Note: the PDK is modified. The flow below ran on ASAP7 with modified .lib files, in which the cells' delays, pin capacitances and power were randomly rescaled. The results are therefore not those of the original ASAP7. The other PDK files (.lef, .gds, wire RC) are unchanged.

<file path="src/rtl/add8b_seq.sv">
// Bit-serial adder: iJ + iK + iC, one bit per clock, LSB first.
// Reports per-bit carries and even parity alongside the registered sum.
module add8b_seq #(
  parameter int DATASIZE = 8
) (
  input  logic                clk,
  input  logic                rst,
  input  logic                iStart,
  input  logic [DATASIZE-1:0] iJ,
  input  logic [DATASIZE-1:0] iK,
  input  logic                iC,
  output logic                oBusy,
  output logic                oDone,
  output logic [DATASIZE-1:0] oD,
  output logic [DATASIZE-1:0] oC,
  output logic                oP
);

  localparam int CW = $clog2(DATASIZE);
  localparam logic [CW-1:0] LAST = CW'(DATASIZE - 1);

  typedef enum logic [1:0] {
    IDLE,
    SHIFT,
    DONE
  } state_t;

  state_t r_state;
  state_t w_next;

  logic [DATASIZE-1:0] r_j;
  logic [DATASIZE-1:0] r_k;
  logic [DATASIZE-1:0] r_sum;
  logic [DATASIZE-1:0] r_cv;
  logic [DATASIZE-1:0] r_d;
  logic [DATASIZE-1:0] r_c;
  logic                r_cin;
  logic [CW-1:0]       r_cnt;

  logic                w_accept;
  logic                w_last;
  logic                w_jb;
  logic                w_kb;
  logic                w_s;
  logic                w_co;
  logic [DATASIZE-1:0] w_sum;
  logic [DATASIZE-1:0] w_cv;

  assign w_jb   = r_j[r_cnt];
  assign w_kb   = r_k[r_cnt];
  assign w_s    = w_jb ^ w_kb ^ r_cin;
  assign w_co   = (w_jb & w_kb) | (w_jb & r_cin) | (w_kb & r_cin);
  assign w_last = (r_cnt == LAST);

  // Current bit merged into the partial results so the final bit can be
  // published on the same edge that enters DONE.
  always_comb begin
    w_sum        = r_sum;
    w_cv         = r_cv;
    w_sum[r_cnt] = w_s;
    w_cv[r_cnt]  = w_co;
  end

  always_comb begin
    w_next   = r_state;
    w_accept = 1'b0;
    oBusy    = 1'b0;
    oDone    = 1'b0;
    case (r_state)
      IDLE: begin
        if (iStart) begin
          w_accept = 1'b1;
          w_next   = SHIFT;
        end
      end
      SHIFT: begin
        oBusy = 1'b1;
        if (w_last) w_next = DONE;
      end
      DONE: begin
        oDone = 1'b1;
        if (iStart) begin
          w_accept = 1'b1;
          w_next   = SHIFT;
        end else begin
          w_next = IDLE;
        end
      end
      default: w_next = IDLE;
    endcase
  end

  always_ff @(posedge clk or posedge rst) begin
    if (rst) r_state <= IDLE;
    else     r_state <= w_next;
  end

  always_ff @(posedge clk or posedge rst) begin
    if (rst) begin
      r_j   <= '0;
      r_k   <= '0;
      r_sum <= '0;
      r_cv  <= '0;
      r_d   <= '0;
      r_c   <= '0;
      r_cin <= 1'b0;
      r_cnt <= '0;
    end else if (w_accept) begin
      r_j   <= iJ;
      r_k   <= iK;
      r_cin <= iC;
      r_sum <= '0;
      r_cv  <= '0;
      r_cnt <= '0;
    end else if (r_state == SHIFT) begin
      r_sum <= w_sum;
      r_cv  <= w_cv;
      r_cin <= w_co;
      if (w_last) begin
        r_d <= w_sum;
        r_c <= w_cv;
      end else begin
        r_cnt <= r_cnt + 1'b1;
      end
    end
  end

  assign oD = r_d;
  assign oC = r_c;
  assign oP = ~^r_d;

endmodule
</file>
<file path="config.mk">
export PLATFORM = asap7
export DESIGN_NAME = add8b_seq
export DESIGN_NICKNAME = d
export VERILOG_FILES = /design/src/rtl/add8b_seq.sv
export SDC_FILE = /design/constraint.sdc
export NUM_CORES = 1
export LEC_CHECK = 0
export ABC_AREA = 0
export BC_NLDM_LIB_FILES = /design/modified/asap7sc7p5t_AO_RVT_FF_nldm_211120.lib /design/modified/asap7sc7p5t_INVBUF_RVT_FF_nldm_220122.lib /design/modified/asap7sc7p5t_OA_RVT_FF_nldm_211120.lib /design/modified/asap7sc7p5t_SIMPLE_RVT_FF_nldm_211120.lib /design/modified/asap7sc7p5t_SEQ_RVT_FF_nldm_220123.lib
export BUFFER_PORTS_ARGS = -buffer_cell BUFx2_ASAP7_75t_R
export CORE_UTILIZATION = 54
export CORNER = BC
export CTS_CLUSTER_SIZE = 40
export DETAILED_ROUTE_END_ITERATION = 8
export MAX_ROUTING_LAYER = M5
export PLACE_DENSITY = 0.78
export SETUP_SLACK_MARGIN = 15.0
export SYNTH_ARGS = -nofsm -noshare
export SYNTH_HDL_FRONTEND = slang
export SYNTH_SLANG_ARGS = --single-unit
</file>
<file path="constraint.sdc">
# times in ps, capacitances in fF
create_clock -name clk -period 420 [get_ports clk]
set_input_delay 42 -clock clk [delete_from_list [all_inputs] [get_ports clk]]
set_output_delay 42 -clock clk [all_outputs]
set_load 5 [all_outputs]
</file>
<file path="asap7_excerpts/config.mk">
# Some lines of asap7/config.mk
# The design's config.mk overrides what is set with ?=.
export DONT_USE_CELLS          = *x1p*_ASAP7* *xp*_ASAP7*
export DONT_USE_CELLS          += SDF* ICG*
export MIN_ROUTING_LAYER       ?= M2
export MIN_CLK_ROUTING_LAYER   ?= M4
export MAX_ROUTING_LAYER       ?= M7
</file>
<file path="asap7_excerpts/tech.lef">
# Some lines of asap7/lef/asap7_tech_1x_201209.lef
LAYER M2
  TYPE ROUTING ;
  DIRECTION HORIZONTAL ;
  WIDTH 0.018 ;
  PITCH 0.045 0.036 ;
END M2
LAYER M3
  TYPE ROUTING ;
  DIRECTION VERTICAL ;
  PITCH 0.036 ;
  WIDTH 0.018 ;
END M3
LAYER M4
  TYPE ROUTING ;
  DIRECTION HORIZONTAL ;
  PITCH 0.048 ;
  WIDTH 0.024 ;
END M4
LAYER M5
  TYPE ROUTING ;
  DIRECTION VERTICAL ;
  PITCH 0.048 ;
  WIDTH 0.024 ;
END M5
LAYER M6
  TYPE ROUTING ;
  DIRECTION HORIZONTAL ;
  PITCH 0.064 ;
  WIDTH 0.032 ;
END M6
LAYER M7
  TYPE ROUTING ;
  DIRECTION VERTICAL ;
  PITCH 0.064 ;
  WIDTH 0.032 ;
  TYPE ROUTING ;
  DIRECTION VERTICAL ;
END M7
# Some lines of asap7/lef/asap7sc7p5t_28_R_1x_220121a.lef
SITE asap7sc7p5t
  CLASS CORE ;
  SIZE 0.054 BY 0.270 ;
END asap7sc7p5t
</file>
<file path="asap7_excerpts/setRC.tcl">
# Some lines of asap7/setRC.tcl
# Resistance in kohm and capacitance in fF, per um of wire. Final timing uses extracted values instead.
set_layer_rc -layer M2 -resistance 4.62311E-02 -capacitance 1.84542E-01
set_layer_rc -layer M3 -resistance 3.63251E-02 -capacitance 1.53955E-01
set_layer_rc -layer M4 -resistance 2.03083E-02 -capacitance 1.89434E-01
set_layer_rc -layer M5 -resistance 1.93005E-02 -capacitance 1.71593E-01
set_layer_rc -layer M6 -resistance 1.18619E-02 -capacitance 1.76146E-01
set_layer_rc -layer M7 -resistance 1.25311E-02 -capacitance 1.47030E-01
set_wire_rc -signal -resistance 3.23151E-02 -capacitance 1.73323E-01
set_wire_rc -clock -resistance 5.13971E-02 -capacitance 1.44549E-01
</file>
<file path="asap7_excerpts/modified/cells.lib">
/* modified .lib (not the original values) */
/* Excerpt of the modified library that the flow read. Cells: for some kinds of gate, the type with
   the most instances after synthesis of the first run. Some cells of the worst setup path after
   layout of the first run are included. Delay tables are given for some arcs of that path, cut to
   the rows and columns near its slews and loads. Where several tables fit an arc's edges, the
   slowest sets its delay; tables that set no delay on this path are left out. Further tables are
   examples, with their first few index points only. All files have the units and conditions of the
   first. Other cells, attributes and tables are omitted. */
/* /design/modified/asap7sc7p5t_AO_RVT_FF_nldm_211120.lib (modified) */
library (asap7sc7p5t_AO_RVT_FF_nldm_211120) {
  delay_model : table_lookup;
  capacitive_load_unit (1,ff);
  leakage_power_unit : "1pW";
  time_unit : "1ps";
  voltage_unit : "1V";
  nom_voltage : 0.77;
  lu_table_template (delay_template_7x7_x1) {
    variable_1 : input_net_transition;
    variable_2 : total_output_net_capacitance;
  }
  cell (AO33x2_ASAP7_75t_R) {
    area : 0.1458;
    leakage_power () {
      value : 144.66;
    }
    pin (Y) {
      direction : output;
      function : "(A1 * A2 * A3) + (B1 * B2 * B3)";
      timing () {
        related_pin : "A1";
        timing_sense : positive_unate;
        timing_type : combinational;
        cell_rise (delay_template_7x7_x1) {
          index_1 ("5, 10, 20");
          index_2 ("1.44, 2.88, 5.76");
          values ( \
            "12.9415, 14.8168, 17.8527", \
            "13.6973, 15.5742, 18.6055", \
            "15.3862, 17.2569, 20.2842" \
          );
        }
      }
    }
    pin (A1) {
      direction : input;
      capacitance : 0.665939;
    }
    pin (A2) {
      direction : input;
      capacitance : 0.587393;
    }
    pin (A3) {
      direction : input;
      capacitance : 0.628162;
    }
    pin (B1) {
      direction : input;
      capacitance : 0.70682;
    }
    pin (B2) {
      direction : input;
      capacitance : 0.635732;
    }
    pin (B3) {
      direction : input;
      capacitance : 0.661818;
    }
  }
}
/* /design/modified/asap7sc7p5t_INVBUF_RVT_FF_nldm_220122.lib (modified) */
library (asap7sc7p5t_INVBUF_RVT_FF_nldm_211120) {
  lu_table_template (delay_template_7x7_x1) {
    variable_1 : input_net_transition;
    variable_2 : total_output_net_capacitance;
  }
  cell (BUFx2_ASAP7_75t_R) {
    area : 0.0729;
    leakage_power () {
      value : 101.765;
    }
    pin (Y) {
      direction : output;
      function : "A";
      timing () {
        related_pin : "A";
        timing_sense : positive_unate;
        timing_type : combinational;
        cell_rise (delay_template_7x7_x1) {
          index_1 ("5, 10, 20");
          index_2 ("1.44, 2.88");
          values ( \
            "11.4214, 13.4798", \
            "12.7938, 14.8469", \
            "15.2259, 17.2662" \
          );
        }
      }
    }
    pin (A) {
      direction : input;
      capacitance : 0.69245;
    }
  }
  cell (INVx1_ASAP7_75t_R) {
    area : 0.04374;
    leakage_power () {
      value : 53.1644;
    }
    pin (Y) {
      direction : output;
      function : "!A";
      timing () {
        related_pin : "A";
        timing_sense : negative_unate;
        timing_type : combinational;
        cell_rise (delay_template_7x7_x1) {
          index_1 ("20, 40, 80");
          index_2 ("11.52, 23.04");
          values ( \
            "29.0338, 51.5649", \
            "34.4105, 57.0317", \
            "44.7701, 67.4711" \
          );
        }
      }
    }
    pin (A) {
      direction : input;
      capacitance : 0.834134;
    }
  }
}
/* /design/modified/asap7sc7p5t_OA_RVT_FF_nldm_211120.lib (modified) */
library (asap7sc7p5t_OA_RVT_FF_nldm_211120) {
  lu_table_template (delay_template_7x7_x1) {
    variable_1 : input_net_transition;
    variable_2 : total_output_net_capacitance;
  }
  power_lut_template (power_template_7x7_x1) {
    variable_1 : input_transition_time;
    variable_2 : total_output_net_capacitance;
  }
  cell (OA211x2_ASAP7_75t_R) {
    area : 0.11664;
    pin (Y) {
      direction : output;
      function : "(A1 * B * C) + (A2 * B * C)";
      timing () {
        related_pin : "B";
        timing_sense : positive_unate;
        timing_type : combinational;
        when : "(A1 * A2 * C)";
        cell_fall (delay_template_7x7_x1) {
          index_1 ("10, 20, 40");
          index_2 ("1.44, 2.88");
          values ( \
            "27.9691, 30.931", \
            "31.1907, 34.1568", \
            "38.3596, 41.2924" \
          );
        }
      }
    }
    pin (A1) {
      direction : input;
      capacitance : 0.649399;
    }
    pin (A2) {
      direction : input;
      capacitance : 0.684503;
    }
    pin (B) {
      direction : input;
      capacitance : 0.52442;
    }
    pin (C) {
      direction : input;
      capacitance : 0.536713;
    }
  }
  cell (OA21x2_ASAP7_75t_R) {
    area : 0.10206;
    leakage_power () {
      value : 147.991;
    }
    pin (Y) {
      direction : output;
      function : "(A1 * B) + (A2 * B)";
      internal_power () {
        related_pin : "B";
        when : "(!A1 * A2)";
        rise_power (power_template_7x7_x1) {
          index_1 ("5, 10, 20");
          index_2 ("1.44, 2.88, 5.76");
          values ( \
            "0.267531, 0.279912, 0.293708", \
            "0.260261, 0.27182, 0.28635", \
            "0.254401, 0.262673, 0.267768" \
          );
        }
      }
    }
    pin (A1) {
      direction : input;
      capacitance : 0.742028;
    }
    pin (A2) {
      direction : input;
      capacitance : 0.778188;
    }
    pin (B) {
      direction : input;
      capacitance : 0.763585;
    }
  }
}
/* /design/modified/asap7sc7p5t_SIMPLE_RVT_FF_nldm_211120.lib (modified) */
library (asap7sc7p5t_SIMPLE_RVT_FF_nldm_250407) {
  lu_table_template (delay_template_7x7) {
    variable_1 : input_net_transition;
    variable_2 : total_output_net_capacitance;
  }
  power_lut_template (power_template_7x7) {
    variable_1 : input_transition_time;
    variable_2 : total_output_net_capacitance;
  }
  cell (AND2x2_ASAP7_75t_R) {
    area : 0.08748;
    cell_leakage_power : 120.634;
    leakage_power () {
      value : 120.634;
    }
    pin (Y) {
      direction : output;
      function : "(A * B)";
      timing () {
        related_pin : "A";
        timing_sense : positive_unate;
        timing_type : combinational;
        cell_rise (delay_template_7x7) {
          index_1 ("5, 10, 20");
          index_2 ("1.44, 2.88");
          values ( \
            "13.1938, 15.453", \
            "14.0745, 16.3315", \
            "15.6461, 17.9151" \
          );
        }
      }
    }
    pin (A) {
      direction : input;
      capacitance : 0.757806;
    }
    pin (B) {
      direction : input;
      capacitance : 0.773195;
    }
  }
  cell (FAx1_ASAP7_75t_R) {
    area : 0.20412;
    cell_leakage_power : 231.234;
    leakage_power () {
      value : 231.234;
    }
    pin (CON) {
      direction : output;
      function : "(!A * !B) + (!A * !CI) + (!B * !CI)";
    }
    pin (SN) {
      direction : output;
      function : "(A * B * !CI) + (A * !B * CI) + (!A * B * CI) + (!A * !B * !CI)";
      timing () {
        related_pin : "B";
        timing_sense : positive_unate;
        timing_type : combinational;
        when : "(!A * CI)";
        cell_fall (delay_template_7x7) {
          index_1 ("5, 10, 20");
          index_2 ("1.44, 2.88, 5.76");
          values ( \
            "21.8288, 32.9046, 54.7247", \
            "22.6797, 33.7996, 55.6606", \
            "24.5062, 35.6587, 57.5541" \
          );
        }
      }
    }
    pin (A) {
      direction : input;
      capacitance : 2.51323;
    }
    pin (B) {
      direction : input;
      capacitance : 2.75764;
    }
    pin (CI) {
      direction : input;
      capacitance : 2.03109;
    }
  }
  cell (NAND2x1_ASAP7_75t_R) {
    area : 0.08748;
    cell_leakage_power : 75.2135;
    leakage_power () {
      value : 75.2135;
    }
    pin (Y) {
      direction : output;
      function : "(!A) + (!B)";
      timing () {
        related_pin : "B";
        timing_sense : negative_unate;
        timing_type : combinational;
        cell_fall (delay_template_7x7) {
          index_1 ("80, 160");
          index_2 ("0.72, 1.44");
          values ( \
            "9.12839, 12.797", \
            "9.81699, 14.7573" \
          );
        }
      }
      internal_power () {
        related_pin : "B";
        rise_power (power_template_7x7) {
          index_1 ("5, 10");
          index_2 ("0.72, 1.44");
          values ( \
            "0.372948, 0.407753", \
            "0.340151, 0.370348" \
          );
        }
      }
    }
    pin (A) {
      direction : input;
      capacitance : 1.48899;
    }
    pin (B) {
      direction : input;
      capacitance : 1.49116;
    }
  }
  cell (NOR2x1_ASAP7_75t_R) {
    area : 0.08748;
    cell_leakage_power : 80.2776;
    leakage_power () {
      value : 80.2776;
    }
    pin (Y) {
      direction : output;
      function : "(!A * !B)";
      timing () {
        related_pin : "A";
        timing_sense : negative_unate;
        timing_type : combinational;
        cell_rise (delay_template_7x7) {
          index_1 ("5, 10, 20");
          index_2 ("0.72, 1.44");
          values ( \
            "3.98137, 5.08985", \
            "4.69651, 5.84037", \
            "5.61784, 6.98163" \
          );
        }
      }
    }
    pin (A) {
      direction : input;
      capacitance : 1.03497;
    }
    pin (B) {
      direction : input;
      capacitance : 1.04898;
    }
  }
  cell (OR3x1_ASAP7_75t_R) {
    area : 0.08748;
    cell_leakage_power : 65.526;
    leakage_power () {
      value : 65.526;
    }
    pin (Y) {
      direction : output;
      function : "(A) + (B) + (C)";
      timing () {
        related_pin : "B";
        timing_sense : positive_unate;
        timing_type : combinational;
        cell_fall (delay_template_7x7) {
          index_1 ("5, 10, 20");
          index_2 ("1.44, 2.88, 5.76");
          values ( \
            "14.8114, 17.707, 22.7293", \
            "15.5262, 18.4183, 23.4478", \
            "17.0207, 19.919, 24.9487" \
          );
        }
      }
    }
    pin (A) {
      direction : input;
      capacitance : 0.875951;
    }
    pin (B) {
      direction : input;
      capacitance : 0.821671;
    }
    pin (C) {
      direction : input;
      capacitance : 0.865999;
    }
  }
  cell (TIEHIx1_ASAP7_75t_R) {
    area : 0.04374;
    cell_leakage_power : 1.27997;
    leakage_power () {
      value : 1.27997;
    }
    pin (H) {
      direction : output;
      function : "1";
    }
  }
  cell (XNOR2x2_ASAP7_75t_R) {
    area : 0.16038;
    cell_leakage_power : 203.762;
    leakage_power () {
      value : 203.762;
    }
    pin (Y) {
      direction : output;
      function : "(A * B) + (!A * !B)";
      timing () {
        related_pin : "A";
        timing_sense : non_unate;
        timing_type : combinational;
        cell_rise (delay_template_7x7) {
          index_1 ("5, 10, 20");
          index_2 ("1.44, 2.88");
          values ( \
            "18.2471, 20.2424", \
            "19.2638, 21.2639", \
            "21.0434, 23.0409" \
          );
        }
      }
    }
    pin (A) {
      direction : input;
      capacitance : 1.38527;
    }
    pin (B) {
      direction : input;
      capacitance : 1.29836;
    }
  }
}
/* /design/modified/asap7sc7p5t_SEQ_RVT_FF_nldm_220123.lib (modified) */
library (asap7sc7p5t_SEQ_RVT_FF_nldm_220123) {
  lu_table_template (delay_template_7x7) {
    variable_1 : input_net_transition;
    variable_2 : total_output_net_capacitance;
  }
  power_lut_template (passive_power_template_7x1) {
    variable_1 : input_transition_time;
  }
  cell (DFFASRHQNx1_ASAP7_75t_R) {
    area : 0.37908;
    leakage_power () {
      value : 209.738;
    }
    pin (QN) {
      direction : output;
      function : "IQN";
      timing () {
        related_pin : "CLK";
        timing_sense : non_unate;
        timing_type : rising_edge;
        cell_fall (delay_template_7x7) {
          index_1 ("20, 40");
          index_2 ("5.76, 11.52, 23.04, 46.08");
          values ( \
            "38.8672, 48.808, 66.5382, 100.805", \
            "41.5203, 51.4671, 69.2192, 103.518" \
          );
        }
      }
    }
    pin (CLK) {
      direction : input;
      capacitance : 0.684287;
      internal_power () {
        when : "(!D * !RESETN * !SETN * !QN)";
        rise_power (passive_power_template_7x1) {
          index_1 ("5, 10");
          values ( \
            "0.26091, 0.257135" \
          );
        }
      }
    }
    pin (D) {
      direction : input;
      capacitance : 0.847863;
    }
    pin (RESETN) {
      direction : input;
      capacitance : 1.09196;
    }
    pin (SETN) {
      direction : input;
      capacitance : 1.58367;
    }
    ff (IQN,IQNN) {
      clear : "!SETN";
      clocked_on : "CLK";
      next_state : "!D";
      preset : "!RESETN";
    }
  }
}
</file>
Results with the modified .lib:
Use of the excerpt's cells after synthesis of the first run.
Cells by type: DFFASRHQNx1 (number 52, total area 19.712 um2); NAND2x1 (number 42, total area 3.674 um2); OA21x2 (number 39, total area 3.980 um2); INVx1 (number 29, total area 1.268 um2); OR3x1 (number 10, total area 0.875 um2); XNOR2x2 (number 7, total area 1.123 um2); AND2x2 (number 7, total area 0.612 um2); BUFx2 (number 7, total area 0.510 um2); OA211x2 (number 5, total area 0.583 um2); NOR2x1 (number 3, total area 0.262 um2); AO33x2 (number 2, total area 0.292 um2); FAx1 (number 1, total area 0.204 um2); TIEHIx1 (number 1, total area 0.044 um2); other types (14) (number 41, total area 5.045 um2); all cells (number 246, total area 38.185 um2).

Worst setup path after layout of the first run, arc by arc. Loads are pin plus wire capacitance. Wire resistance can move a delay away from a plain table lookup.

Path kind: register to register. Launch clock arrival: 41.4 ps.

Arcs: DFFASRHQNx1 (pins CLK -> QN, edges rise -> fall, input wire delay 0.0 ps, input slew 37.4 ps, fanout 18, load capacitance 21.12 fF, arc delay 63.8 ps, output arrival 105.2 ps); INVx1 (pins A -> Y, edges fall -> rise, input wire delay 3.7 ps, input slew 78.9 ps, fanout 15, load capacitance 17.53 fF, arc delay 55.9 ps, output arrival 164.8 ps); NAND2x1 (pins B -> Y, edges rise -> fall, input wire delay 0.6 ps, input slew 88.4 ps, fanout 1, load capacitance 0.61 fF, arc delay 8.6 ps, output arrival 174.0 ps); OA211x2 (pins B -> Y, edges fall -> fall, input wire delay 0.0 ps, input slew 14.8 ps, fanout 1, load capacitance 0.85 fF, arc delay 28.3 ps, output arrival 202.4 ps); OR3x1 (pins B -> Y, edges fall -> fall, input wire delay 0.0 ps, input slew 10.0 ps, fanout 1, load capacitance 2.90 fF, arc delay 18.3 ps, output arrival 220.8 ps); FAx1 (pins B -> SN, edges fall -> fall, input wire delay 0.2 ps, input slew 13.3 ps, fanout 2, load capacitance 2.56 fF, arc delay 31.5 ps, output arrival 252.5 ps); OR3x1 (pins C -> Y, edges fall -> fall, input wire delay 0.2 ps, input slew 33.7 ps, fanout 7, load capacitance 10.12 fF, arc delay 32.5 ps, output arrival 285.1 ps); OAI22x1 (pins B1 -> Y, edges fall -> rise, input wire delay 1.6 ps, input slew 39.6 ps, fanout 1, load capacitance 0.90 fF, arc delay 16.3 ps, output arrival 303.1 ps).

Arrival: 303.1 ps. Required time: 450.1 ps. Setup slack: 147.0 ps.

Results with the modified .lib:
==> metrics, run 1 <==
critical-path maximum fanout 18; setup ws final between 100 and 150 ps; Arrival @ worst endpoint ~300 ps; Final Cycle Share roughly two thirds; starting DRC count in detailed routing between 50 and 60; max incr delay on CP between 60 and 70 ps; Core ar. between 60 and 70 sq um; largest net degree at the start of global routing 32; H-tree depth 2; CTS Sinks between 50 and 60; synthesized cell area around 38 sq um; Syn Inst Count around 250; post-synth cell types 27; startpoint type of the worst setup path flip-flop; 1st-pass router iterations 4; most frequent CP cell OR3x1; CTS tree built; first-pass GRT wire length approximately 1000 microns; final setup TNS 0 ps; dpl cells about 380; row cnt 30; Worst-Margin Slew 214 ps; cts hold-fix bufs 0; final slew viol count 0; Worst R2R Path Depth 7; WP buf/inv 1; CP endpoint r_sum[1]; r2r setup slk roughly 150 ps; fillers 388; Hold Vio Cnt, Final 0; minimum clock period around 270 ps; fin nets 350; cell family with most CP delay flip-flops; area grow syn2layout 15.6%; vias per cell about 6; Post-Layout Cell Count about 400; WP depth 7; worst slack, placed ~160 ps; # diodes 0; die width ~10 microns; peak supply drop between 7 and 8 mV; full die area between 100 and 150 sq um; P_leak between 0.02 and 0.025 uW; status completed; Final Power roughly 1200 uW; combinational power share 63.9%; Worst EP required between 400 and 500 ps; RSZ-0062 raised after global routing no; Reg-to-Reg End r_sum[1]; GR Overflow Total 0; dpl hpwl about 480 microns; Die Y-Extent about 10 microns; Seq cells post-synth between 50 and 60; Mean Syn Cell Area ~0.16 sq um; PortBufs 38; Total GRT Usage under 10%; clock-pin slew on the worst setup and hold paths 39 ps; Routed WL between 500 and 600 microns; Worst Setup SP r_cnt[1]; reg-to-reg startpoint r_cnt[1]; M3 wire len roughly 300 microns; pwr dens roughly 28000 nW/um^2; CTS resizes 0; Initial Util between 50 and 60%; Final GP Congestion ~0.54; M4 WL 45 microns; share of cells above drive strength 1 a little over a third; Worst Setup Path Type flip-flop to flip-flop; WL per Instance about 1.5 microns; Fmax roughly 3700 MHz; cell breakdown of the critical path INVx1 -> NAND2x1 -> OA211x2 -> OR3x1 -> FAx1 -> OR3x1 -> OAI22x1; Clock Latency Late Sink between 40 and 50 ps; slowest stage cell on the critical path DFFASRHQNx1; Int Power between 600 and 700 uW; wl on M2 approximately 230 microns; # IOs 39; Setup Buffers After CTS 0; vias in the first global route about 2200; Slew HR between 30% and 40%; nature of the critical path endpoint flip-flop; Maximum Capacitance Violations 0; Sw Pwr 592 uW; Hold Path Class input port to flip-flop; clock buffer depth 2; power share of the clock group roughly 8.4%; sequential area share after synthesis about half; Flop pwr share between 20% and 30%; Final Skew between 6 and 7 ps; CTS Buf Count 5; via count between 2000 and 2500; Post-DRT Antenna Nets 0; # setup viols final 0; Sw Ratio between 40% and 50%; clock root buffer BUFx2; yosys warns 1; drt drc 0
[state kept, by name, indices dropped and copies added (netlist names)]
| name | flops |
|---|---|
| r_j | 8 |
| oC | 8 |
| r_state | 2 |
| r_cv | 7 |
| r_cnt | 3 |
| oD | 8 |
| r_k | 8 |
| r_cin | 1 |
| r_sum | 7 |
[layout by cell type, fill, tap and decap left out, drive strengths merged, types with 4 or more instances in the layout]
| cell | instances |
|---|---|
| OAI22 | 14 |
| OA21 | 39 |
| OR2 | 4 |
| OR3 | 11 |
| NAND2 | 43 |
| AND3 | 5 |
| INV | 33 |
| BUF | 44 |
| AND2 | 9 |
| XNOR2 | 7 |
| DFFASRHQN | 52 |
| TIEHI | 52 |
| OA211 | 5 |
[power by group through the flow]
stage	combinational [uW]	sequential, uW	clock, uW
after detailed placement	792	348	0
final	789	343	103
after global placement	785	347	0
after global routing	818	349	110
after floorplan	756	311	0
after CTS	792	344	105
[synthesized netlist by cell type (all sizes together)]
| library cell | count | share of area, % |
|---|---|---|
| OA211 | 5 | 1.5 |
| DFFASRHQN | 52 | 52 |
| OAI21 | 1 | 0.31 |
| NOR2 | 3 | 0.69 |
| OA21 | 39 | 10 |
| TIEHI | 1 | 0.11 |
| OR3 | 11 | 2.6 |
| AOI21 | 2 | 0.61 |
| OR2 | 4 | 0.92 |
| AND3 | 5 | 1.1 |
| BUF | 14 | 3.9 |
| AND2 | 9 | 2.4 |
| FA | 1 | 0.53 |
| AO32 | 1 | 0.31 |
| INV | 30 | 3.5 |
| AO33 | 2 | 0.76 |
| NAND2 | 43 | 10 |
| AO21 | 2 | 0.46 |
| XNOR2 | 7 | 2.9 |
| OAI22 | 14 | 5.3 |
[worst min-delay path by stage]
stage	from	end	slack [ps]	cells after the start
6_report	iJ[5]	r_j[5]	15	2
5_1_grt	iK[6]	r_k[6]	14	2
4_1_cts	iK[3]	r_k[3]	15	2
3_5_place_dp	oC[7]	oC[7]	26	1
3_3_place_gp	oC[7]	oC[7]	25	1
2_1_floorplan	oC[7]	oC[7]	24	1
[routing by layer]
metal / part of all wire [%] / up-vias / track usage, %
M1: - / 913 / -
M2: 38 / 1265 / 16.3
M3: 51 / 111 / 14.7
M4: 7.5 / 29 / 2.07
M5: 3.0 / 0 / 1.96
M6: 0 / 0 / -
M7: 0 / - / -
[cell families after synthesis]
logic type / Yosys count / share of synthesized area (%)
other cells: 1 / 0.115
simple gates: 75 / 17.7
compound gates: 66 / 19.7
xor+xnor: 7 / 2.94
buf+inv: 44 / 7.37
flops: 52 / 51.6
fa+ha+maj: 1 / 0.535
[through the flow]
step / hold slack (ps) / util [%] / area, sq um
final: 14.8 / 65.1 / 44.1
after detailed placement: 26.0 / 64.2 / 43.6
after global routing: 13.5 / 65.1 / 44.1
after floorplan: 24.2 / - / 40.4
after CTS: 15.4 / 65.1 / 44.1
after global placement: 25.1 / 64.2 / 43.6
[area by class of cell]
cell class | instances | area, sq um | area share (%)
Tie cell | 52 | 2.27 | 5.15
Sequential cell | 52 | 19.7 | 44.7
Clock buffer | 5 | 0.365 | 0.826
Multi-Input combinational cell | 149 | 15.6 | 35.4
Clock inverter | 3 | 0.233 | 0.528
Tap cell | 60 | 1.75 | 3.96
Inverter | 30 | 1.34 | 3.04
Timing Repair Buffer | 39 | 2.86 | 6.47
(Power assumes the default switching activity.)
==> inputs of run 2 (changes only) <==
- ABC_AREA: 0 -> 1
- PLACE_DENSITY: 0.78 -> 0.77
- clock period: 420 -> 280 ps (I/O delays scaled with it)
Results with the modified .lib:
==> run 2 against run 1 <==
  * Via count rose by 32%
  * Highest routed layer unchanged
  * Register-to-register slack got worse by 92 ps
  * Utilization fell by 1.1 points
  * Clock-buffer cell count did not move
==> metrics, run 2 <==
Final Power 2060 uW (was 1240 uW); 1st-pass router iterations 4 (unchanged); drt drc 0 (unchanged); # IOs 39 (unchanged); yosys warns 1 (unchanged); most frequent cells in the layout NOR2x1, BUFx2, INVx1, DFFASRHQNx1, TIEHIx1 (was DFFASRHQNx1, TIEHIx1, BUFx2, NAND2x1, OA21x2); post-synth cell types 24 (was 27); Slew HR 63.6% (was 33.0%); # diodes 0 (unchanged); Mean Syn Cell Area 0.137 sq um (was 0.155 sq um); dpl hpwl 589 microns (was 476 microns); minimum clock period 225 ps (was 273 ps); Seq cells post-synth 52 (unchanged); Multi-input gate area 22.9 sq um (was 15.6 sq um); fillers 492 (was 388); pwr dens 37900 nW/um^2 (was 28000 nW/um^2); max incr delay on CP 66 ps (was 64 ps); WP buf/inv 3 (was 1); Post-synth top cells NOR2x1, INVx1, DFFASRHQNx1, AO21x1, AOI21x1 (was DFFASRHQNx1, NAND2x1, OA21x2, INVx1, OAI22x1); critical-path maximum fanout 9 (was 18); Worst Setup Path Type flip-flop to flip-flop (unchanged); largest cells by area after synthesis DFFASRHQNx1, NOR2x1, AO21x1 (was DFFASRHQNx1, OA21x2, NAND2x1); startpoint type of the worst setup path flip-flop (unchanged); CTS Sinks 52 (unchanged); Fmax 4450 MHz (was 3660 MHz); Initial Util 55.4% (was 56.3%); Total GRT Usage 10.3% (was 9.34%); Core ar. 85.3 sq um (was 67.8 sq um); largest net degree at the start of global routing 39 (was 32); most common cell after layout, fill and taps aside NOR2x1; Hold Vio Cnt, Final 0 (unchanged); Worst-Margin Slew 116 ps (was 214 ps); # setup viols final 0 (unchanged); CTS resizes 0 (unchanged); GR Overflow Total 0 (unchanged); WL per Instance 1.49 microns (was 1.53 microns); Routed WL 768 microns (was 597 microns); Die Y-Extent 11.4 microns (was 10.4 microns); Final Cycle Share 80.2% (was 65.0%); Reg area 19.7 sq um (unchanged); M3 wire len 409 microns (was 302 microns); Reg-to-Reg End r_sum[6] (was r_sum[1]); P_leak 0.0301 uW (was 0.0236 uW); PortBufs 38 (unchanged); fin area 54.5 sq um (was 44.1 sq um); fraction of registers with async set/reset 100% (unchanged); first-pass GRT wire length 1310 microns (was 1020 microns); cell breakdown of the critical path INVx3 -> NOR2x1 -> INVx2 -> NOR2x1 -> AOI211x1 -> NOR2x1 -> FAx1 -> BUFx3 -> AOI21x1 -> AO22x1 (was INVx1 -> NAND2x1 -> OA211x2 -> OR3x1 -> FAx1 -> OR3x1 -> OAI22x1); Synth area leader DFFASRHQNx1 (unchanged); clock-pin slew on the worst setup and hold paths 39 ps (about the same); most common cell in the synthesized netlist NOR2x1 (was DFFASRHQNx1); cell area after placement 52.9 sq um (was 43.6 sq um); Maximum Capacitance Violations 0 (unchanged); slowest stage cell on the critical path FAx1 (was DFFASRHQNx1); synthesized cell area 47.2 sq um (was 38.2 sq um); nature of the critical path endpoint flip-flop (unchanged); full die area 129 sq um (was 108 sq um); M4 WL 45 microns (unchanged); die width 11.4 microns (was 10.4 microns); Worst R2R Path Depth 10 (was 7); status completed (unchanged); reg-to-reg startpoint r_cnt[0] (was r_cnt[1]); clock root buffer BUFx2 (unchanged); r2r setup slk 55 ps (was 147 ps); Synth Flop Type DFFASRHQNx1 (unchanged); Arrival @ worst endpoint 256 ps (was 303 ps); Final GP Congestion 0.573 (was 0.545); min-delay src iK[1] (was iJ[5]); sequential area share after synthesis 41.7% (was 51.6%); CTS tree built (unchanged); Final Skew 6.66 ps (was 6.08 ps); clock buffer depth 2 (unchanged); Post-DRT Antenna Nets 0 (unchanged); fin nets 468 (was 350); final slew viol count 0 (unchanged); most frequent CP cell NOR2x1 (was OR3x1); area grow syn2layout 15.5% (was 15.6%); WHS Endpoint r_k[1] (was r_j[5]); H-tree depth 2 (unchanged); vias in the first global route 2980 (was 2243); vias per cell 5.96 (was 5.94); starting DRC count in detailed routing 71 (was 55); CTS Buf Count 5 (unchanged); Syn Inst Count 346 (was 246); hold path depth 3 (was 2); via count 3069 (was 2318); cell family with most CP delay adder cells (was flip-flops); final setup TNS 0 ps (unchanged); Worst EP required 311 ps (was 450 ps); row cnt 34 (was 30); Clock Latency Late Sink 43 ps (about the same); share of cells above drive strength 1 19.7% (was 35.2%); Hold Path Class input port to flip-flop (unchanged); Yosys top cell area share 41.7% (was 51.6%); RSZ-0062 raised after global routing no (unchanged); Final Util 64.0% (was 65.1%); peak supply drop 10.7 mV (was 7.84 mV); Setup Buffers After CTS 0 (unchanged); wl on M2 292 microns (was 229 microns)
run 2: final cells by class:
type,count,share of cell area (%)
Multi-Input combinational cell,216,41.9
Sequential cell,52,36.1
Timing Repair Buffer,58,7.97
Inverter,62,5.21
Tie cell,52,4.17
Tap cell,68,3.64
Clock buffer,5,0.668
Clock inverter,2,0.294
run 2: cell families after synthesis:
logic type	count (synthesis)	synth area share, %
and+or+nand+nor	127	26.4
AOI/OAI and AO/OA	88	21.6
buffers and inverters	77	9.78
DFF	52	41.7
adders and majority gates	1	0.432
other	1	0.0926
run 2: per-stage QoR:
| step | setup WS [ps] | cells | hold slack [ps] |
|---|---|---|---|
| 3_5_place_dp | 64.9 | 492 | 28.0 |
| 5_1_grt | 48.3 | 515 | 2.20 |
| 3_3_place_gp | 69.4 | 492 | 27.5 |
| 4_1_cts | 58.3 | 515 | 3.96 |
| 2_1_floorplan | 103 | 397 | 26.5 |
| 6_report | 55.3 | 515 | 3.42 |
run 2: worst max-delay path by stage:
stage / from / end / slack (ps) / cells past startpoint
5_1_grt: r_cnt[0] / r_sum[5] / 48 / 10
3_5_place_dp: r_cnt[0] / r_sum[6] / 65 / 10
4_1_cts: r_cnt[0] / r_sum[5] / 58 / 10
6_report: r_cnt[0] / r_sum[6] / 55 / 10
2_1_floorplan: r_cnt[0] / r_sum[2] / 103 / 13
3_3_place_gp: r_cnt[0] / oD[4] / 69 / 10
run 2: routing by layer:
layer | GRT usage [%] | up-vias | part of all wire (%)
M6 | - | 0 | 0
M7 | - | - | 0
M4 | 2.08 | 22 | 5.9
M3 | 17.6 | 119 | 53
M5 | 1.82 | 0 | 2.6
M1 | - | 1222 | -
M2 | 17.0 | 1706 | 38
run 2: repair_timing:
action	4_1_cts	5_1_grt
endpoints found under the setup margin	0	0
hold buffers	16	0
endpoints found under the hold margin	16	0
run 2: where the power goes:
part | switching [uW] | total, uW | internal [uW]
Sequential | 134 | 491 | 357
Clock | 113 | 150 | 37.8
Combinational | 887 | 1420 | 537
Total | 1130 | 2060 | 931
run 2: worst min-delay path, cell delays in order:
cell and delay [ps]:
BUFx2 9, BUFx2 11, AO21x1 8
